The PDK used here is IHP SG13G2 with a modified .lib file: the timing, capacitance and power values were changed, while the .lef, .gds and wire RC files are unchanged. All results below are for the modified .lib, and differ from what the original PDK gives.

**src/rtl/res_mem_drain.sv**
```systemverilog
// Drains N parallel result-memory banks word by word onto a valid/ready stream.
// Each address is read once into a local buffer, then emitted bank 0..N-1.
module res_mem_drain #(
  parameter int unsigned N  = 4,
  parameter int unsigned BW = 2
) (
  input  logic            clk,
  input  logic            rst,
  input  logic            startIn,
  input  logic [31:0]     resCountIn,
  output logic            memRdEnOut,
  output logic [31:0]     memAddrOut,
  input  logic [N*32-1:0] memDataIn,
  output logic            outValid,
  input  logic            outReady,
  output logic [31:0]     outData,
  output logic [BW-1:0]   outBank,
  output logic [31:0]     outAddr,
  output logic            busyOut,
  output logic            doneOut
);

  localparam int unsigned   DW        = 32;
  localparam logic [BW-1:0] LAST_BANK = BW'(N - 1);

  typedef enum logic [2:0] {IDLE, READ, CAPT, SEND, DONE} state_t;

  state_t        state, state_d;
  logic [DW-1:0] addr, addr_d;
  logic [DW-1:0] cnt, cnt_d;
  logic [BW-1:0] bank, bank_d;
  logic [DW-1:0] buffer [N];
  logic          capt;

  // State and drain-position registers
  always_ff @(posedge clk) begin
    if (rst) begin
      state <= IDLE;
      addr  <= '0;
      cnt   <= '0;
      bank  <= '0;
    end else begin
      state <= state_d;
      addr  <= addr_d;
      cnt   <= cnt_d;
      bank  <= bank_d;
    end
  end

  // One row of bank data, captured only in CAPT so stray bus values never leak out
  always_ff @(posedge clk) begin
    if (rst) begin
      for (int unsigned i = 0; i < N; i++) buffer[i] <= '0;
    end else if (capt) begin
      for (int unsigned i = 0; i < N; i++) buffer[i] <= memDataIn[DW*i +: DW];
    end
  end

  // Next-state and Moore outputs
  always_comb begin
    state_d    = state;
    addr_d     = addr;
    cnt_d      = cnt;
    bank_d     = bank;
    capt       = 1'b0;
    memRdEnOut = 1'b0;
    outValid   = 1'b0;
    busyOut    = 1'b1;
    doneOut    = 1'b0;
    unique case (state)
      IDLE: begin
        busyOut = 1'b0;
        if (startIn) begin
          cnt_d   = resCountIn;
          addr_d  = '0;
          bank_d  = '0;
          state_d = (resCountIn == 32'd0) ? DONE : READ;
        end
      end
      READ: begin
        memRdEnOut = 1'b1;
        state_d    = CAPT;
      end
      CAPT: begin
        capt    = 1'b1;
        state_d = SEND;
      end
      SEND: begin
        outValid = 1'b1;
        if (outReady) begin
          if (bank != LAST_BANK) begin
            bank_d = bank + BW'(1);
          end else if ((addr + 32'd1) < cnt) begin
            addr_d  = addr + 32'd1;
            bank_d  = '0;
            state_d = READ;
          end else begin
            state_d = DONE;
          end
        end
      end
      DONE: begin
        doneOut = 1'b1;
        state_d = IDLE;
      end
      default: state_d = IDLE;
    endcase
  end

  assign memAddrOut = addr;
  assign outAddr    = addr;
  assign outBank    = bank;
  assign outData    = buffer[bank];

endmodule

```
**config.mk**
```make
export PLATFORM = ihp-sg13g2
export DESIGN_NAME = res_mem_drain
export DESIGN_NICKNAME = d
export VERILOG_FILES = /design/src/rtl/res_mem_drain.sv
export SDC_FILE = /design/constraint.sdc
export NUM_CORES = 1
export LEC_CHECK = 0
export BUFFER_PORTS_ARGS = -buffer_cell sg13g2_buf_2
export CORE_ASPECT_RATIO = 0.75
export CORE_MARGIN = 25
export CORE_UTILIZATION = 44
export DETAILED_ROUTE_END_ITERATION = 8
export GPL_TIMING_DRIVEN = 0
export LIB_FILES = /design/modified/sg13g2_stdcell_typ_1p20V_25C.lib
export PLACE_DENSITY = 0.79
export SYNTH_ARGS = -nofsm -noshare
export SYNTH_HDL_FRONTEND = slang
export SYNTH_SLANG_ARGS = --single-unit
```
**constraint.sdc**
```tcl
create_clock -name clk -period 2.4 [get_ports clk]
set_input_delay 0.24 -clock clk [delete_from_list [all_inputs] [get_ports clk]]
set_output_delay 0.24 -clock clk [all_outputs]
set_load 0.03 [all_outputs]
```
**ihp-sg13g2_excerpts/config.mk**
```make
# Some lines of ihp-sg13g2/config.mk
# The design's config.mk overrides what is set with ?=.
export DONT_USE_CELLS += \
sg13g2_lgcp_1 \
sg13g2_sighold \
sg13g2_slgcp_1 \
sg13g2_dfrbp_2
export CORE_MARGIN ?= 17.5
export PLACE_DENSITY ?= 0.65
export MIN_ROUTING_LAYER    ?= Metal2
export MAX_ROUTING_LAYER    ?= Metal5
```
**ihp-sg13g2_excerpts/tech.lef**
```lef
# Some lines of ihp-sg13g2/lef/sg13g2_tech.lef
LAYER Metal2
  TYPE ROUTING ;
  DIRECTION VERTICAL ;
  PITCH 0.48 ;
  WIDTH 0.20 ;
END Metal2
LAYER Metal3
  TYPE ROUTING ;
  DIRECTION HORIZONTAL ;
  PITCH 0.42 ;
  WIDTH 0.20 ;
END Metal3
LAYER Metal4
  TYPE ROUTING ;
  DIRECTION VERTICAL ;
  PITCH 0.48 ;
  WIDTH 0.20 ;
END Metal4
LAYER Metal5
  TYPE ROUTING ;
  DIRECTION HORIZONTAL ;
  PITCH 0.42 ;
  WIDTH 0.20 ;
END Metal5
# Some lines of ihp-sg13g2/lef/sg13g2_stdcell.lef
SITE CoreSite
  CLASS CORE ;
  SIZE 0.48 BY 3.78 ;
END CoreSite
```
**ihp-sg13g2_excerpts/setRC.tcl**
```tcl
# Some lines of ihp-sg13g2/setRC.tcl
# kohm/um and pF/um, for estimates until the routed wires are extracted.
set_layer_rc -layer Metal2 -resistance 2.53519E-03 -capacitance 1.69121E-04
set_layer_rc -layer Metal3 -resistance 1.54329E-03 -capacitance 1.82832E-04
set_layer_rc -layer Metal4 -resistance 6.31424E-04 -capacitance 1.66454E-04
set_layer_rc -layer Metal5 -resistance 6.84051E-04 -capacitance 8.57431E-05
set_wire_rc -signal -resistance 2.07259E-03 -capacitance 1.73072E-04
set_wire_rc -clock -resistance 2.48603E-03 -capacitance 1.44812E-04
```
**ihp-sg13g2_excerpts/modified/cells.lib**
```liberty
/* Modified .lib (not the original IHP SG13G2 values) */
/* Excerpt of the modified library that the flow read. It holds, for a selection of cell families,
   the type with the most instances after synthesis of the first run. Some cells of the worst setup
   path after synthesis of the first run are included. Delay tables are given for some arcs of that
   path, cut to the rows and columns near its slews and loads. Where several tables fit an arc's
   edges, the slowest sets its delay; tables that set no delay on this path are left out. The other
   tables are samples, cut to their first index points. Other cells, attributes and tables are
   omitted. */
/* /design/modified/sg13g2_stdcell_typ_1p20V_25C.lib (modified) */
library (sg13g2_stdcell_typ_1p20V_25C) {
  delay_model : table_lookup;
  capacitive_load_unit (1,pf);
  leakage_power_unit : "1pW";
  time_unit : "1ns";
  voltage_unit : "1V";
  nom_voltage : 1.2;
  power_lut_template (POWER_7x7ds1) {
    variable_1 : input_transition_time;
    variable_2 : total_output_net_capacitance;
  }
  lu_table_template (TIMING_DELAY_7x7ds1) {
    variable_1 : input_net_transition;
    variable_2 : total_output_net_capacitance;
  }
  power_lut_template (passive_POWER_7x1ds1) {
    variable_1 : input_transition_time;
  }
  cell (sg13g2_a21oi_1) {
    area : 9.072;
    pin (Y) {
      direction : "output";
      function : "!((A1*A2)+B1)";
      timing () {
        related_pin : "A1";
        timing_sense : negative_unate;
        timing_type : combinational;
        cell_rise (TIMING_DELAY_7x7ds1) {
          index_1 ("0.0186, 0.0966");
          index_2 ("0.001, 0.0234");
          values ( \
            "0.0333062, 0.126879", \
            "0.0515799, 0.149925" \
          );
        }
      }
    }
    pin (A1) {
      direction : "input";
      capacitance : 0.00373726;
    }
    pin (A2) {
      direction : "input";
      capacitance : 0.00378137;
    }
    pin (B1) {
      direction : "input";
      capacitance : 0.00356908;
    }
  }
  cell (sg13g2_a22oi_1) {
    area : 10.8486;
    cell_leakage_power : 66.6552;
    pin (Y) {
      direction : "output";
      function : "!((A1*A2)+(B1*B2))";
      internal_power () {
        related_pin : "B2";
        rise_power (POWER_7x7ds1) {
          index_1 ("0.0186, 0.0966, 0.174");
          index_2 ("0.001, 0.0234, 0.039");
          values ( \
            "0.00357755, 0.00391537, 0.00389907", \
            "0.00321145, 0.00360276, 0.00368629", \
            "0.0032839, 0.00357593, 0.00356413" \
          );
        }
      }
    }
    pin (A1) {
      direction : "input";
      capacitance : 0.00384848;
    }
    pin (A2) {
      direction : "input";
      capacitance : 0.00383866;
    }
    pin (B1) {
      direction : "input";
      capacitance : 0.00376696;
    }
    pin (B2) {
      direction : "input";
      capacitance : 0.00373908;
    }
  }
  cell (sg13g2_and2_1) {
    area : 9.072;
    cell_leakage_power : 77.0616;
    pin (X) {
      direction : "output";
      function : "(A*B)";
      timing () {
        related_pin : "A";
        timing_sense : positive_unate;
        timing_type : combinational;
        cell_rise (TIMING_DELAY_7x7ds1) {
          index_1 ("0.0966, 0.174");
          index_2 ("0.001, 0.0234");
          values ( \
            "0.109321, 0.186752", \
            "0.132768, 0.211116" \
          );
        }
      }
    }
    pin (A) {
      direction : "input";
      capacitance : 0.00363586;
    }
    pin (B) {
      direction : "input";
      capacitance : 0.00362665;
    }
  }
  cell (sg13g2_buf_1) {
    area : 7.2576;
    cell_leakage_power : 83.8409;
    pin (X) {
      direction : "output";
      function : "A";
    }
    pin (A) {
      direction : "input";
      capacitance : 0.00325928;
    }
  }
  cell (sg13g2_buf_4) {
    area : 14.5152;
    pin (X) {
      direction : "output";
      function : "A";
      timing () {
        related_pin : "A";
        timing_sense : positive_unate;
        timing_type : combinational;
        cell_rise (TIMING_DELAY_7x7ds1) {
          index_1 ("0.0966, 0.174, 0.3294");
          index_2 ("0.001, 0.0936, 0.156");
          values ( \
            "0.088924, 0.14959, 0.184186", \
            "0.112235, 0.174854, 0.209317", \
            "0.146953, 0.213811, 0.247402" \
          );
        }
      }
    }
    pin (A) {
      direction : "input";
      capacitance : 0.0053311;
    }
  }
  cell (sg13g2_dfrbpq_1) {
    area : 48.9888;
    cell_leakage_power : 347.151;
    pin (Q) {
      direction : "output";
      function : "IQ";
      timing () {
        related_pin : "CLK";
        timing_sense : non_unate;
        timing_type : rising_edge;
        cell_rise (TIMING_DELAY_7x7ds1) {
          index_1 ("0.0186, 0.0966, 0.174");
          index_2 ("0.0234, 0.039");
          values ( \
            "0.192754, 0.230439", \
            "0.225941, 0.263727", \
            "0.248168, 0.285944" \
          );
        }
      }
    }
    pin (CLK) {
      direction : "input";
      capacitance : 0.00276968;
      internal_power () {
        rise_power (passive_POWER_7x1ds1) {
          index_1 ("0.0186, 0.0966");
          values ( \
            "0.0110468, 0.0106605" \
          );
        }
      }
    }
    pin (D) {
      direction : "input";
      capacitance : 0.00141962;
    }
    pin (RESET_B) {
      direction : "input";
      capacitance : 0.00508666;
    }
    ff (IQ,IQN) {
      clear : "RESET_B'";
      clocked_on : "CLK";
      next_state : "D";
    }
  }
  cell (sg13g2_inv_1) {
    area : 5.4432;
    cell_leakage_power : 45.9923;
    pin (Y) {
      direction : "output";
      function : "!(A)";
      timing () {
        related_pin : "A";
        timing_sense : negative_unate;
        timing_type : combinational;
        cell_rise (TIMING_DELAY_7x7ds1) {
          index_1 ("0.0186, 0.0966");
          index_2 ("0.001, 0.0234, 0.039");
          values ( \
            "0.0154235, 0.0636727, 0.0961028", \
            "0.0298751, 0.0955342, 0.129256" \
          );
        }
      }
    }
    pin (A) {
      direction : "input";
      capacitance : 0.00375636;
    }
  }
  cell (sg13g2_mux2_1) {
    area : 18.144;
    pin (X) {
      direction : "output";
      function : "(!S*A0)+(S*A1)";
      timing () {
        related_pin : "S";
        timing_sense : negative_unate;
        timing_type : combinational;
        when : "(A0 * !A1)";
        cell_fall (TIMING_DELAY_7x7ds1) {
          index_1 ("0.0186, 0.0966, 0.174");
          index_2 ("0.001, 0.0234");
          values ( \
            "0.138607, 0.204684", \
            "0.171992, 0.237997", \
            "0.193266, 0.259153" \
          );
        }
      }
    }
    pin (A0) {
      direction : "input";
      capacitance : 0.00367033;
    }
    pin (A1) {
      direction : "input";
      capacitance : 0.00380769;
    }
    pin (S) {
      direction : "input";
      capacitance : 0.00666641;
    }
  }
  cell (sg13g2_mux4_1) {
    area : 38.1024;
    cell_leakage_power : 316.183;
    pin (X) {
      direction : "output";
      function : "(A0*(!S0*!S1))+(A1*(S0*!S1))+(A2*(!S0*S1))+(A3*(S0*S1))";
      internal_power () {
        related_pin : "S1";
        rise_power (POWER_7x7ds1) {
          index_1 ("0.0186, 0.0966, 0.174");
          index_2 ("0.001, 0.0234");
          values ( \
            "0.0136831, 0.0142336", \
            "0.014223, 0.0148898", \
            "0.0147233, 0.0152277" \
          );
        }
      }
    }
    pin (A0) {
      direction : "input";
      capacitance : 0.00367277;
    }
    pin (A1) {
      direction : "input";
      capacitance : 0.00364286;
    }
    pin (A2) {
      direction : "input";
      capacitance : 0.00367099;
    }
    pin (A3) {
      direction : "input";
      capacitance : 0.00375251;
    }
    pin (S0) {
      direction : "input";
      capacitance : 0.0108884;
    }
    pin (S1) {
      direction : "input";
      capacitance : 0.00662383;
    }
  }
  cell (sg13g2_nand2_1) {
    area : 7.2576;
    cell_leakage_power : 50.3723;
    pin (Y) {
      direction : "output";
      function : "!(A*B)";
    }
    pin (A) {
      direction : "input";
      capacitance : 0.00314566;
    }
    pin (B) {
      direction : "input";
      capacitance : 0.00324615;
    }
  }
  cell (sg13g2_nand4_1) {
    area : 10.8864;
    pin (Y) {
      direction : "output";
      function : "!(A*B*C*D)";
      timing () {
        related_pin : "C";
        timing_sense : negative_unate;
        timing_type : combinational;
        cell_fall (TIMING_DELAY_7x7ds1) {
          index_1 ("0.0186, 0.0966");
          index_2 ("0.001, 0.0234, 0.039");
          values ( \
            "0.0657275, 0.213405, 0.315085", \
            "0.0870172, 0.238295, 0.340322" \
          );
        }
      }
    }
    pin (A) {
      direction : "input";
      capacitance : 0.00312942;
    }
    pin (B) {
      direction : "input";
      capacitance : 0.00328127;
    }
    pin (C) {
      direction : "input";
      capacitance : 0.00330169;
    }
    pin (D) {
      direction : "input";
      capacitance : 0.00326928;
    }
  }
  cell (sg13g2_nor2_1) {
    area : 7.2576;
    cell_leakage_power : 58.0465;
    pin (Y) {
      direction : "output";
      function : "!(A+B)";
    }
    pin (A) {
      direction : "input";
      capacitance : 0.00297987;
    }
    pin (B) {
      direction : "input";
      capacitance : 0.00286068;
    }
  }
  cell (sg13g2_nor4_1) {
    area : 10.8864;
    pin (Y) {
      direction : "output";
      function : "!(A+B+C+D)";
      timing () {
        related_pin : "A";
        timing_sense : negative_unate;
        timing_type : combinational;
        cell_rise (TIMING_DELAY_7x7ds1) {
          index_1 ("0.0186, 0.0966");
          index_2 ("0.001, 0.0234");
          values ( \
            "0.0961721, 0.31756", \
            "0.117164, 0.339199" \
          );
        }
      }
    }
    pin (A) {
      direction : "input";
      capacitance : 0.00292701;
    }
    pin (B) {
      direction : "input";
      capacitance : 0.00294294;
    }
    pin (C) {
      direction : "input";
      capacitance : 0.00291288;
    }
    pin (D) {
      direction : "input";
      capacitance : 0.00277594;
    }
  }
  cell (sg13g2_o21ai_1) {
    area : 9.072;
    cell_leakage_power : 101.312;
    pin (Y) {
      direction : "output";
      function : "!((A1+A2)*B1)";
      timing () {
        related_pin : "A1";
        timing_sense : negative_unate;
        timing_type : combinational;
        cell_rise (TIMING_DELAY_7x7ds1) {
          index_1 ("0.0186, 0.0966");
          index_2 ("0.001, 0.0234, 0.039");
          values ( \
            "0.0761993, 0.254935, 0.377322", \
            "0.108697, 0.291876, 0.414586" \
          );
        }
      }
    }
    pin (A1) {
      direction : "input";
      capacitance : 0.00448416;
    }
    pin (A2) {
      direction : "input";
      capacitance : 0.004443;
    }
    pin (B1) {
      direction : "input";
      capacitance : 0.00426881;
    }
  }
  cell (sg13g2_or2_1) {
    area : 9.072;
    cell_leakage_power : 99.9586;
    pin (X) {
      direction : "output";
      function : "(A+B)";
      timing () {
        related_pin : "A";
        timing_sense : positive_unate;
        timing_type : combinational;
        cell_rise (TIMING_DELAY_7x7ds1) {
          index_1 ("0.0186, 0.0966");
          index_2 ("0.001, 0.0234, 0.039");
          values ( \
            "0.05073, 0.110107, 0.149197", \
            "0.0841774, 0.144025, 0.183163" \
          );
        }
      }
    }
    pin (A) {
      direction : "input";
      capacitance : 0.00269094;
    }
    pin (B) {
      direction : "input";
      capacitance : 0.00250386;
    }
  }
  cell (sg13g2_tiehi) {
    area : 7.2576;
    cell_leakage_power : 28.4524;
    pin (L_HI) {
      direction : "output";
      function : "1";
    }
  }
  cell (sg13g2_xnor2_1) {
    area : 14.5152;
    cell_leakage_power : 171.395;
    pin (Y) {
      direction : "output";
      function : "!(A^B)";
      timing () {
        related_pin : "A";
        timing_sense : non_unate;
        timing_type : combinational;
        cell_rise (TIMING_DELAY_7x7ds1) {
          index_1 ("0.0186, 0.0966, 0.174");
          index_2 ("0.001, 0.0234");
          values ( \
            "0.0342695, 0.117441", \
            "0.0516208, 0.137707", \
            "0.0623997, 0.155211" \
          );
        }
      }
    }
    pin (A) {
      direction : "input";
      capacitance : 0.00562179;
    }
    pin (B) {
      direction : "input";
      capacitance : 0.00508831;
    }
  }
}
```
# results with the modified .lib
* Cells and area after synthesis of the first run, for the excerpt's cell types
Instances and area:
- dfrbpq_1 | count 199, total area 9748.8 um2
- inv_1 | count 164, total area 892.7 um2
- a22oi_1 | count 138, total area 1497.1 um2
- buf_1 | count 109, total area 791.1 um2
- a21oi_1 | count 102, total area 925.3 um2
- nand2_1 | count 94, total area 682.2 um2
- o21ai_1 | count 78, total area 707.6 um2
- nor2_1 | count 53, total area 384.7 um2
- mux4_1 | count 32, total area 1219.3 um2
- nand4_1 | count 31, total area 337.5 um2
- nor4_1 | count 17, total area 185.1 um2
- and2_1 | count 17, total area 154.2 um2
- xnor2_1 | count 10, total area 145.2 um2
- or2_1 | count 9, total area 81.6 um2
- buf_4 | count 6, total area 87.1 um2
- mux2_1 | count 5, total area 90.7 um2
- tiehi | count 1, total area 7.3 um2
- types not in the excerpt (15) | count 183, total area 2124.7 um2
- total | count 1248, total area 20062.0 um2

* Cell delays on the worst setup path before layout of the first run
Ideal clock, no wire load.
Launch: kind register -> register, clock arrival at the launching flip-flop 0.0000 ns
Arcs:
- dfrbpq_1 | pins CLK -> Q, transitions rise -> rise, input slew 0.0000 ns, fanout 3, load capacitance 0.0389 pF, cell delay 0.2222 ns, output arrival 0.2222 ns
- buf_4 | pins A -> X, transitions rise -> rise, input slew 0.1436 ns, fanout 10, load capacitance 0.0335 pF, cell delay 0.1248 ns, output arrival 0.3469 ns
- nand4_1 | pins C -> Y, transitions rise -> fall, input slew 0.0431 ns, fanout 1, load capacitance 0.0032 pF, cell delay 0.0871 ns, output arrival 0.4340 ns
- buf_1 | pins A -> X, transitions fall -> fall, input slew 0.0709 ns, fanout 6, load capacitance 0.0239 pF, cell delay 0.1042 ns, output arrival 0.5383 ns
- nor3_1 | pins A -> Y, transitions fall -> rise, input slew 0.0645 ns, fanout 4, load capacitance 0.0143 pF, cell delay 0.1748 ns, output arrival 0.7131 ns
- and4_1 | pins D -> X, transitions rise -> rise, input slew 0.1796 ns, fanout 4, load capacitance 0.0181 pF, cell delay 0.2817 ns, output arrival 0.9948 ns
- mux2_1 | pins S -> X, transitions rise -> fall, input slew 0.1082 ns, fanout 2, load capacitance 0.0067 pF, cell delay 0.1919 ns, output arrival 1.1866 ns
- a21o_1 | pins B1 -> X, transitions fall -> fall, input slew 0.0458 ns, fanout 1, load capacitance 0.0030 pF, cell delay 0.0760 ns, output arrival 1.2627 ns
- nor4_1 | pins A -> Y, transitions fall -> rise, input slew 0.0197 ns, fanout 1, load capacitance 0.0038 pF, cell delay 0.1240 ns, output arrival 1.3867 ns
- a221oi_1 | pins A2 -> Y, transitions rise -> fall, input slew 0.1055 ns, fanout 1, load capacitance 0.0032 pF, cell delay 0.0721 ns, output arrival 1.4588 ns
- buf_1 | pins A -> X, transitions fall -> fall, input slew 0.0544 ns, fanout 5, load capacitance 0.0190 pF, cell delay 0.0891 ns, output arrival 1.5478 ns
- o21ai_1 | pins A1 -> Y, transitions fall -> rise, input slew 0.0533 ns, fanout 2, load capacitance 0.0073 pF, cell delay 0.1418 ns, output arrival 1.6897 ns
- and2_1 | pins A -> X, transitions rise -> rise, input slew 0.1356 ns, fanout 1, load capacitance 0.0125 pF, cell delay 0.1613 ns, output arrival 1.8509 ns
- buf_8 | pins A -> X, transitions rise -> rise, input slew 0.0732 ns, fanout 5, load capacitance 0.0490 pF, cell delay 0.0800 ns, output arrival 1.9310 ns
- mux2_1 | pins S -> X, transitions rise -> fall, input slew 0.0314 ns, fanout 1, load capacitance 0.0038 pF, cell delay 0.1522 ns, output arrival 2.0832 ns
- a21oi_1 | pins A1 -> Y, transitions fall -> rise, input slew 0.0384 ns, fanout 1, load capacitance 0.0014 pF, cell delay 0.0397 ns, output arrival 2.1229 ns
End of the path: data arrival time 2.1229 ns, required time 2.2947 ns, setup slack 0.1718 ns

# results with the modified .lib
==> key figures, run 1 <==
Cells and area
  – Post-layout util: 64.4%
  – Diode count: 0
  – Nets: 2,176
  – Share of post-route cells with drive strength above 1: between 20 and 25%
  – Area added between synthesis and finish: 43.1%

Min path
  – Min-delay worst type: input port to flop
  – Hold path cells: 3

Floorplanning
  – Initial Util: 45.0%
  – # IOs: about 270
  – Core Footprint: 44,600 µm²
  – Site row count: 48
  – Die area: between 60,000 and 70,000 µm²
  – Die width: 297 µm
  – Die height: 235 µm
  – Tapcells: 0

Setup path
  – Top cell by count, worst path: buf_1
  – CP Capture Type: flop
  – Worst EP required: 2.62 ns
  – R2R depth: 32
  – Critical path class: flop to flop
  – Crit-path slowest cell: dfrbpq_2
  – Worst-path fanout max: 8
  – Worst EP arrival: between 2 and 3 ns
  – Largest stage delay on the critical path: 0.17 ns
  – Worst setup SP type: flop

Synthesis
  – Synth Instances: 1,248
  – Post-Syn Area: 20,100 µm²
  – Synth unique cells: 32
  – Seq cells post-synth: 199
  – Synth warn: 1
  – Synth Area per Inst: 16.1 µm²
  – Sequential area share after synthesis: 48.6%

CTS
  – CTS tree: done
  – Reg clk slew, reported paths: 0.02 ns
  – Clk sink count: 199
  – CTS HTree Levels: 5
  – Root Driver: buf_8
  – Max Buffers Root-to-Sink: 3
  – Worst skew pair latency: roughly 0.36 ns
  – Num CTS Buffers: 49

Placed design
  – Setup WS pre-CTS: -0.620 ns
  – Port buffer count: 265
  – HPWL after DPL: 44.5 mm
  – Global placement routability congestion: 0.595

Run
  – Max-cap viol count: 0

STA
  – Tcrit/Tclk final: 104%
  – Worst Skew: 0.0388 ns
  – Final hold violations: 0
  – Worst-margin pin slew: 0.424 ns
  – Min cycle time layout: 2.50 ns
  – Setup Viol. Count Final: 28
  – Worst slew margin: 83.1%
  – Max frequency: 401 MHz
  – RSZ-0062 raised after global routing: true
  – Post-Route Setup TNS: -1.22 ns
  – Final setup margin: -0.0969 ns
  – Max-fanout violation count: 1
  – Worst hold slack: about 0.05 ns
  – Slew Viols, Final: 0

Global route
  – First-pass GRT wire length: 83.4 mm
  – All-layer global routing usage: 10.4%
  – Vias in the first global route: 11,277
  – Largest net degree at the start of global routing: 17
  – Grt ovf: 0
  – Initial antenna violation count: 0

Detailed routing
  – DRT antenna net count: 0
  – DR WL/cell: 32.2 µm
  – Detailed Routing Iterations Pass 1: 7
  – DRT iter0 DRCs: 1,096
  – DRC viols: 0
  – Vias after detailed routing: 12,353
  – Via density: 6.12
  – Routed WL: 64.9 mm

Power and ir drop
  – Sequential share of power: 49.1%
  – Pwr Density: 341 nW/µm²
  – NetSw: 0.00189 W
  – Maximum vdd drop: between 9 and 10 mV
  – Switching Fraction: 19.4%
  – Clk network pwr share: 39.8%
  – Combinational Power Share: between 10 and 15%
  – Leakage: 684 nW
  – Pint: between 0.007 and 0.008 W
  – Total power: 0.00979 W

Status
  – Status: finished, violations left
  – Violated checks: max-fanout violations, negative setup slack
==> sequential cells by signal, indices dropped and copies added, names as in the netlist, named ones only <==
| register | count |
|---|---|
| buffer | 128 |
| cnt | 32 |
| memAddrOut | 32 |
| outBank | 2 |
| state | 3 |
==> cell families after synthesis <==
logic type	share of synthesized area, %
buffers and inverters	10.1
AOI/OAI and AO/OA	16.8
muxes	6.53
and+or+nand+nor	16.8
other	0.0362
DFF	48.6
xor gates and xnor gates	1.23
==> final cells by class <==
| class | instances | area [µm²] |
|---|---|---|
| sequential | 199 | 9770 |
| inverter | 164 | 893 |
| buffer | 129 | 1180 |
| tie | 199 | 1440 |
| timing repair buffer | 519 | 5470 |
| clock buffer | 56 | 1550 |
| multi-input combinational | 751 | 8400 |
| fill | 2081 | 15900 |
==> final timing paths <==
check / from / end / slack [ns]
worst max register to register: memAddrOut[2] / memAddrOut[7] / -0.1
worst min-delay path: memDataIn[66] / buffer[2][2] / 0.05
worst min register to register: cnt[0] / cnt[0] / 0.25
worst max-delay path: memAddrOut[2] / memAddrOut[7] / -0.1
==> critical path: cells and delay by family (launching register included) <==
| kind | cells | cell delay, ns |
|---|---|---|
| compound gates | 2 | 0.19 |
| buf+inv | 27 | 1.71 |
| flops | 1 | 0.17 |
| simple gates | 3 | 0.31 |
==> cell usage after synthesis <==
cell / number / share of area, %
dfrbpq_1: 199 / 49
inv_1: 164 / 4.4
a22oi_1: 138 / 7.5
buf_1: 109 / 3.9
a21oi_1: 102 / 4.6
nand2_1: 94 / 3.4
o21ai_1: 78 / 3.5
nor2_1: 53 / 1.9
nand3_1: 34 / 1.5
mux4_1: 32 / 6.1
nand4_1: 31 / 1.7
nor3_1: 24 / 1.1
and2_1: 17 / 0.77
nor2b_1: 17 / 0.77
nor4_1: 17 / 0.92
and4_1: 15 / 1.1
nand2b_1: 14 / 0.63
nand3b_1: 14 / 0.89
buf_2: 12 / 0.54
and3_1: 10 / 0.63
xnor2_1: 10 / 0.72
a21o_1: 9 / 0.57
or2_1: 9 / 0.41
a221oi_1: 8 / 0.58
xor2_1: 7 / 0.51
buf_4: 6 / 0.43
buf_8: 6 / 0.71
or4_1: 6 / 0.43
mux2_1: 5 / 0.45
nor4_2: 4 / 0.43
or3_1: 3 / 0.19
tiehi: 1 / 0.036
==> cell usage in the layout (no fill, tap or decap), drive strengths merged <==
cell	count
nor3	24
tiehi	199
nand2b	14
dfrbpq	199
a22oi	138
mux4	32
nor2b	17
dlygate4sd3	92
xnor2	10
o21ai	78
nor2	53
nor4	21
nand3b	14
a221oi	8
or3	3
inv	164
and2	17
or2	9
a21oi	102
nand4	31
and3	10
mux2	5
a21o	9
nand3	34
xor2	7
buf	612
and4	15
nand2	94
or4	6
==> power groups by stage <==
| stage | clock (W) | sequential, W | combinational [W] |
|---|---|---|---|
| final | 0.00389 | 0.00480 | 0.00109 |
| after global routing | 0.00406 | 0.00481 | 0.00115 |
| after CTS | 0.00386 | 0.00479 | 0.000920 |
| after detailed placement | 0 | 0.00482 | 0.000837 |
| after global placement | 0 | 0.00482 | 0.000783 |
| after floorplan | 0 | 0.00480 | 0.000524 |
==> metal layers <==
metal | wire length [µm] | track usage [%]
Metal5 | 151 | 0
Metal4 | 4280 | 0.136
Metal3 | 27200 | 16.7
Metal2 | 33200 | 25.7
==> metrics by stage <==
step                      instance area [µm²]  std cells
final                                   28700       2017
after global routing                    28700       2017
after floorplan                         21500       1446
after global placement                  23900       1711
after detailed placement                24500       1796
after CTS                               27000       1907
==> timing repair <==
| item | CTS | global route |
|---|---|---|
| gates resized for setup | 68 | 48 |
| pin swaps | 37 | 57 |
| hold buffers | 22 | 70 |
| endpoints found under the hold margin | 22 | 70 |
| setup buffers | 37 | 49 |
| setup endpoints to repair | 38 | 38 |
Note: power is estimated with default switching activity, not from simulation.
==> inputs of run 2 (changes only) <==
--- a/config.mk
+++ b/config.mk
@@ -9,6 +9,7 @@
 export CORE_ASPECT_RATIO = 0.75
 export CORE_MARGIN = 25
 export CORE_UTILIZATION = 44
+export CTS_BUF_LIST = sg13g2_buf_8
 export DETAILED_ROUTE_END_ITERATION = 8
 export GPL_TIMING_DRIVEN = 0
 export LIB_FILES = /design/modified/sg13g2_stdcell_typ_1p20V_25C.lib
# results with the modified .lib
==> key figures, run 2 (synthesis results as in run 1) <==
Status
  – Status: finished, violations left (unchanged)
  – Violated checks: max-fanout violations, negative setup slack (unchanged)

STA
  – Worst slew margin: 83.0% (was 83.1%)
  – Max frequency: 405 MHz (was 401 MHz)
  – Tcrit/Tclk final: 103% (was 104%)
  – Slew Viols, Final: 0 (unchanged)
  – RSZ-0062 raised after global routing: true (unchanged)
  – Setup Viol. Count Final: 27 (was 28)
  – Final hold violations: 0 (unchanged)
  – Worst Skew: 0.0136 ns (was 0.0388 ns)
  – Post-Route Setup TNS: -0.887 ns (was -1.22 ns)
  – Final setup margin: -0.0683 ns (was -0.0969 ns)
  – Worst-margin pin slew: 0.427 ns (was 0.424 ns)
  – Max-fanout violation count: 1 (unchanged)
  – Min cycle time layout: 2.47 ns (was 2.50 ns)

Detailed routing
  – DRT iter0 DRCs: 724 (was 1,096)
  – DRT antenna net count: 0 (unchanged)
  – Routed Metal2 length: 28.4 mm (was 33.2 mm)
  – Wire length on Metal3: 25.6 mm (was 27.2 mm)
  – Via density: 5.81 (was 6.12)
  – Detailed Routing Iterations Pass 1: 4 (was 7)
  – DRC viols: 0 (unchanged)
  – Vias after detailed routing: 11,010 (was 12,353)
  – DR WL/cell: 29.6 µm (was 32.2 µm)
  – WL Metal4: 2.11 mm (was 4.28 mm)
  – Routed WL: 56.1 mm (was 64.9 mm)

Setup path
  – Worst setup SP type: flop (unchanged)
  – Largest stage delay on the critical path: 0.25 ns (was 0.17 ns)
  – Crit-path slowest cell: and4_2 (was dfrbpq_2)
  – Crit path depth: 19 (was 32)
  – Critical-path cell list: buf_8, buf_4, and4_1, buf_4, buf_4, nand4_1, buf_2, o21ai_1, and4_2, nand3b_1, a221oi_1, o21ai_1, o21ai_1, and2_2, buf_8, buf_16, buf_16, o21ai_1, a21oi_1
  – Crit path max-delay family: compound AO/OA/AOI/OAI gates (was buffers and inverters)
  – Critical path class: flop to flop (unchanged)
  – Top cell by count, worst path: o21ai_1 (was buf_1)
  – Worst-path fanout max: 8 (unchanged)
  – CP Capture Type: flop (unchanged)
  – Bufs and invs on worst path: 8 (was 27)
  – Worst EP arrival: 2.61 ns (was 2.72 ns)
  – Worst EP required: 2.55 ns (was 2.62 ns)
  – R2R depth: 19 (was 32)

CTS
  – CTS tree: done (unchanged)
  – Max Buffers Root-to-Sink: 3 (unchanged)
  – Num CTS Buffers: 49 (unchanged)
  – Clk sink count: 199 (unchanged)
  – CTS HTree Levels: 5 (unchanged)
  – Reg clk slew, reported paths: 0.02 ns (about the same)
  – Root Driver: buf_8 (unchanged)
  – Worst skew pair latency: 0.27 ns (was 0.36 ns)

Cells and area
  – Diode count: 0 (unchanged)
  – Max FFs per register: 128 (unchanged)
  – Non-filler cells, final: 1,896 (was 2,017)
  – Nets: 2,055 (was 2,176)
  – Area added between synthesis and finish: 32.3% (was 43.1%)
  – Most flop-heavy register: buffer (unchanged)
  – Fill count: 2,332 (was 2,081)
  – Commonest non-fill, non-tap cell in the layout: buf_2 (unchanged)
  – Share of post-route cells with drive strength above 1: 21.1% (was 20.5%)
  – Commonest non-fill, non-tap cells in the layout: buf_2, buf_1, tiehi, dfrbpq_1, inv_1 (unchanged)

Global route
  – Grt ovf: 0 (unchanged)
  – First-pass GRT wire length: 82.4 mm (was 83.4 mm)
  – All-layer global routing usage: 10.3% (was 10.4%)
  – Largest net degree at the start of global routing: 17 (unchanged)
  – Vias in the first global route: 11,220 (was 11,277)
  – Initial antenna violation count: 0 (unchanged)

Floorplanning
  – Site row count: 48 (unchanged)
  – Initial Util: 45.0% (unchanged)
  – Die area: 69,700 µm² (unchanged)
  – Die height: 235 µm (unchanged)
  – Core Footprint: 44,600 µm² (unchanged)
  – Die width: 297 µm (unchanged)
  – # IOs: 266 (unchanged)
  – Tapcells: 0 (unchanged)

Power and ir drop
  – Pint: 0.00712 W (was 0.00789 W)
  – Sequential share of power: 54.6% (was 49.1%)
  – Clk network pwr share: 34.8% (was 39.8%)
  – Switching Fraction: 18.9% (was 19.4%)
  – Pwr Density: 331 nW/µm² (was 341 nW/µm²)
  – Total power: 0.00878 W (was 0.00979 W)
  – NetSw: 0.00166 W (was 0.00189 W)
  – Combinational Power Share: 10.6% (was 11.2%)
  – Leakage: 701 nW (was 684 nW)
  – Maximum vdd drop: 6.16 mV (was 9.45 mV)

Placed design
  – Global placement routability congestion: 0.595 (unchanged)
  – Port buffer count: 265 (unchanged)
  – HPWL after DPL: 44.5 mm (unchanged)
  – Placed Cells: 1,796 (unchanged)
  – Setup WS pre-CTS: -0.620 ns (unchanged)

Run
  – Max-cap viol count: 0 (unchanged)

Min path
  – Min-delay worst type: input port to flop (unchanged)
  – Hold path cells: 3 (unchanged)
[run 2: changes by cell type in the layout (fill, tap and decap cells not counted), sizes merged]
| cell | change |
|---|---|
| dlygate4sd3 | -92 |
| buf | -36 |
| inv | +7 |
[run 2: power by group through the flow]
| stage | Combinational, W | Clock (W) | Sequential, W |
|---|---|---|---|
| 3_3_place_gp | 0.000783 | 0 | 0.00482 |
| 2_1_floorplan | 0.000524 | 0 | 0.00480 |
| 6_report | 0.000930 | 0.00305 | 0.00479 |
| 4_1_cts | 0.000898 | 0.00307 | 0.00479 |
| 5_1_grt | 0.000994 | 0.00322 | 0.00480 |
| 3_5_place_dp | 0.000837 | 0 | 0.00482 |
[run 2: repair_timing]
item,4_1_cts,5_1_grt
resized for setup,76,23
setup buffers,39,17
hold buffers,0,0
endpoints found under the setup margin,38,38
pin swaps,52,40
[run 2: final timing paths]
check	to	slack, ns	start
max	memAddrOut[21]	-0.07	memAddrOut[16]
min	buffer[0][18]	0.11	memDataIn[18]
max reg2reg	memAddrOut[21]	-0.07	memAddrOut[16]
min reg2reg	cnt[0]	0.25	cnt[0]
[run 2: tightest hold or removal path: stages]
cell and delay (ns):
buf_2 0.04, a22oi_1 0.04, inv_1 0.02
[run 2: routing by layer]
metal | GRT usage [%] | up-vias | share of wire [%]
Metal5 | 0 | - | 0.030
Metal3 | 16.7 | 362 | 46
Metal1 | - | 5644 | -
Metal4 | 0.186 | 2 | 3.8
Metal2 | 25.0 | 5002 | 51
[run 2: stage by stage]
| step | util, % | hold WS (ns) | cell area (µm²) |
|---|---|---|---|
| after floorplan | - | 0.235 | 21500 |
| after global placement | 53.6 | 0.252 | 23900 |
| after detailed placement | 55.0 | 0.248 | 24500 |
| after CTS | 59.1 | 0.0595 | 26300 |
| after global routing | 59.5 | 0.0623 | 26500 |
| final | 59.5 | 0.109 | 26500 |
[run 2: cell type report]
cell class | count | area (µm²) | share of cell area (%)
timing repair buffer | 398 | 3670 | 13.8
buffer | 129 | 1200 | 4.51
multi-input combinational | 751 | 8370 | 31.6
clock buffer | 49 | 1160 | 4.35
sequential | 199 | 9770 | 36.8
clock inverter | 7 | 38.1 | 0.144
tie | 199 | 1440 | 5.44
inverter | 164 | 893 | 3.36
==> inputs of run 3 (changes only) <==
--- a/config.mk
+++ b/config.mk
@@ -7,7 +7,7 @@
 export LEC_CHECK = 0
 export BUFFER_PORTS_ARGS = -buffer_cell sg13g2_buf_2
 export CORE_ASPECT_RATIO = 0.75
-export CORE_MARGIN = 25
+export CORE_MARGIN = 35
 export CORE_UTILIZATION = 44
 export CTS_BUF_LIST = sg13g2_buf_8
 export DETAILED_ROUTE_END_ITERATION = 8
# results with the modified .lib
==> key figures, run 3 (synthesis results as in run 1) <==
Status
  – Status: finished, violations left (unchanged)
  – Violated checks: max-fanout violations, negative setup slack (unchanged)

Setup path
  – Bufs and invs on worst path: 9 (was 8)
  – Crit-path slowest cell: and4_2 (unchanged)
  – Critical-path cell list: buf_8, and4_2, nand4_1, buf_2, buf_8, buf_16, buf_16, o21ai_1, nand4_1, or4_1, a221oi_1, buf_2, o21ai_1, and2_2, buf_8, buf_16, buf_16, o21ai_1, a21oi_1 (was buf_8, buf_4, and4_1, buf_4, buf_4, nand4_1, buf_2, o21ai_1, and4_2, nand3b_1, a221oi_1, o21ai_1, o21ai_1, and2_2, buf_8, buf_16, buf_16, o21ai_1, a21oi_1)
  – Worst setup SP type: flop (unchanged)
  – Largest stage delay on the critical path: 0.23 ns (was 0.25 ns)
  – CP Capture Type: flop (unchanged)
  – Top cell by count, worst path: buf_16 (was o21ai_1)
  – Crit path max-delay family: simple AND/OR/NAND/NOR gates (was compound AO/OA/AOI/OAI gates)
  – Critical path class: flop to flop (unchanged)
  – Worst EP arrival: 2.56 ns (was 2.61 ns)
  – Worst-path fanout max: 8 (unchanged)
  – Worst EP required: 2.56 ns (was 2.55 ns)

Global route
  – First-pass GRT wire length: 85.9 mm (was 82.4 mm)
  – Initial antenna violation count: 0 (unchanged)
  – Grt ovf: 0 (unchanged)
  – Largest net degree at the start of global routing: 17 (unchanged)
  – Vias in the first global route: 11,319 (was 11,220)
  – All-layer global routing usage: 9.34% (was 10.3%)

Power and ir drop
  – Maximum vdd drop: 6.43 mV (was 6.16 mV)
  – Sequential share of power: 54.6% (about the same)
  – Leakage: 694 nW (was 701 nW)
  – Pint: 0.00713 W (was 0.00712 W)
  – NetSw: 0.00165 W (was 0.00166 W)
  – Switching Fraction: 18.8% (was 18.9%)
  – Combinational Power Share: 10.7% (was 10.6%)
  – Pwr Density: 328 nW/µm² (was 331 nW/µm²)
  – Clk network pwr share: 34.7% (was 34.8%)

Detailed routing
  – WL Metal4: 2.89 mm (was 2.11 mm)
  – Wire length on Metal3: 26.5 mm (was 25.6 mm)
  – DRT antenna net count: 0 (unchanged)
  – DRT iter0 DRCs: 775 (was 724)
  – Detailed Routing Iterations Pass 1: 4 (unchanged)
  – Vias after detailed routing: 11,391 (was 11,010)
  – Routed WL: 59.6 mm (was 56.1 mm)
  – DRC viols: 0 (unchanged)
  – DR WL/cell: 31.2 µm (was 29.6 µm)
  – Routed Metal2 length: 30.2 mm (was 28.4 mm)
  – Via density: 5.97 (was 5.81)

Floorplanning
  – Site row count: 48 (unchanged)
  – Core Footprint: 44,700 µm² (was 44,600 µm²)
  – Die height: 255 µm (was 235 µm)
  – Tapcells: 0 (unchanged)
  – # IOs: 266 (unchanged)
  – Die area: 80,700 µm² (was 69,700 µm²)
  – Die width: 317 µm (was 297 µm)
  – Initial Util: 44.9% (was 45.0%)

STA
  – Worst Skew: 0.00778 ns (was 0.0136 ns)
  – Final hold violations: 0 (unchanged)
  – Worst-margin pin slew: 0.424 ns (was 0.427 ns)
  – Setup Viol. Count Final: 1 (was 27)
  – Max-fanout violation count: 1 (unchanged)
  – Slew Viols, Final: 0 (unchanged)
  – RSZ-0062 raised after global routing: true (unchanged)
  – Max frequency: 416 MHz (was 405 MHz)
  – Worst slew margin: 83.1% (was 83.0%)
  – Final setup margin: -0.00348 ns (was -0.0683 ns)
  – Post-Route Setup TNS: -0.00348 ns (was -0.887 ns)
  – Tcrit/Tclk final: 100% (was 103%)
  – Min cycle time layout: 2.40 ns (was 2.47 ns)

Cells and area
  – Most flop-heavy register: buffer (unchanged)
  – Nets: 2,066 (was 2,055)
  – Commonest non-fill, non-tap cell in the layout: buf_2 (unchanged)
  – Diode count: 0 (unchanged)
  – Max FFs per register: 128 (unchanged)
  – Share of post-route cells with drive strength above 1: 21.2% (was 21.1%)
  – Commonest non-fill, non-tap cells in the layout: buf_2, buf_1, tiehi, dfrbpq_1, inv_1 (unchanged)
  – Area added between synthesis and finish: 33.4% (was 32.3%)

Run
  – Max-cap viol count: 0 (unchanged)

Placed design
  – Setup WS pre-CTS: -0.564 ns (was -0.620 ns)
  – Port buffer count: 265 (unchanged)
  – Global placement routability congestion: 0.600 (was 0.595)
  – HPWL after DPL: 47.9 mm (was 44.5 mm)

CTS
  – Clk sink count: 199 (unchanged)
  – Num CTS Buffers: 49 (unchanged)
  – Root Driver: buf_8 (unchanged)
  – Worst skew pair latency: 0.27 ns (about the same)
  – CTS tree: done (unchanged)
  – CTS HTree Levels: 5 (unchanged)
  – Max Buffers Root-to-Sink: 3 (unchanged)
  – Reg clk slew, reported paths: 0.02 ns (about the same)

Min path
  – Min-delay worst type: input port to flop (unchanged)
[run 3: per-layer routing]
layer | vias up | track usage [%] | share of wire [%]
Metal1 | 5675 | - | -
Metal2 | 5297 | 22.7 | 51
Metal3 | 413 | 15.0 | 44
Metal4 | 6 | 0.397 | 4.8
Metal5 | - | 0 | 0.035
[run 3: timing repair]
item,CTS,global route
hold buffers,0,0
pin swaps,43,59
gates cloned,0,0
resized for setup,71,43
setup endpoints to repair,38,38
setup buffers,44,38
[run 3: path summary, 6_finish.rpt]
kind	from	to	slack [ns]	depth (start not counted)
worst max-delay path	memAddrOut[2]	memAddrOut[7]	-0.003	19
worst min-delay path	memDataIn[41]	buffer[1][9]	0.11	3
worst max register to register	memAddrOut[2]	memAddrOut[7]	-0.003	19
worst min register to register	buffer[1][17]	buffer[1][17]	0.26	2
[run 3: worst reg2reg max path, stage by stage, from the launching register on]
cell and delay [ns]:
dfrbpq_2 0.18, buf_8 0.06, and4_2 0.23, nand4_1 0.13, buf_2 0.10, buf_8 0.07
buf_16 0.06, buf_16 0.06, o21ai_1 0.15, nand4_1 0.18, or4_1 0.23, a221oi_1 0.11
buf_2 0.10, o21ai_1 0.09, and2_2 0.14, buf_8 0.08, buf_16 0.07, buf_16 0.06
o21ai_1 0.12, a21oi_1 0.07
[run 3: cell type report]
class / count / area [µm²]
sequential: 199 / 9780
inverter: 164 / 893
timing repair buffer: 410 / 3870
tie: 199 / 1440
clock inverter: 7 / 38.1
multi-input combinational: 751 / 8370
clock buffer: 49 / 1160
fill: 2379 / 17900
buffer: 128 / 1220
[run 3: per-stage QoR]
step / utilization (%) / hold slack [ns] / cells / total power (W) / cell area (µm²)
detailed placement: 54.9 / 0.255 / 1796 / 0.00566 / 24500
global placement: 53.5 / 0.252 / 1711 / 0.00560 / 23900
floorplan: - / 0.235 / 1446 / 0.00532 / 21500
finish: 59.9 / 0.106 / 1907 / 0.00877 / 26800
CTS: 58.9 / 0.0655 / 1891 / 0.00871 / 26300
global route: 59.9 / 0.0663 / 1907 / 0.00900 / 26800
[run 3: power by group through the flow]
stage	Combinational, W	Clock, W	Sequential [W]
after global placement	0.000780	0	0.00482
after CTS	0.000877	0.00304	0.00479
after detailed placement	0.000839	0	0.00482
after global routing	0.00100	0.00320	0.00481
final	0.000935	0.00305	0.00479
after floorplan	0.000524	0	0.00480
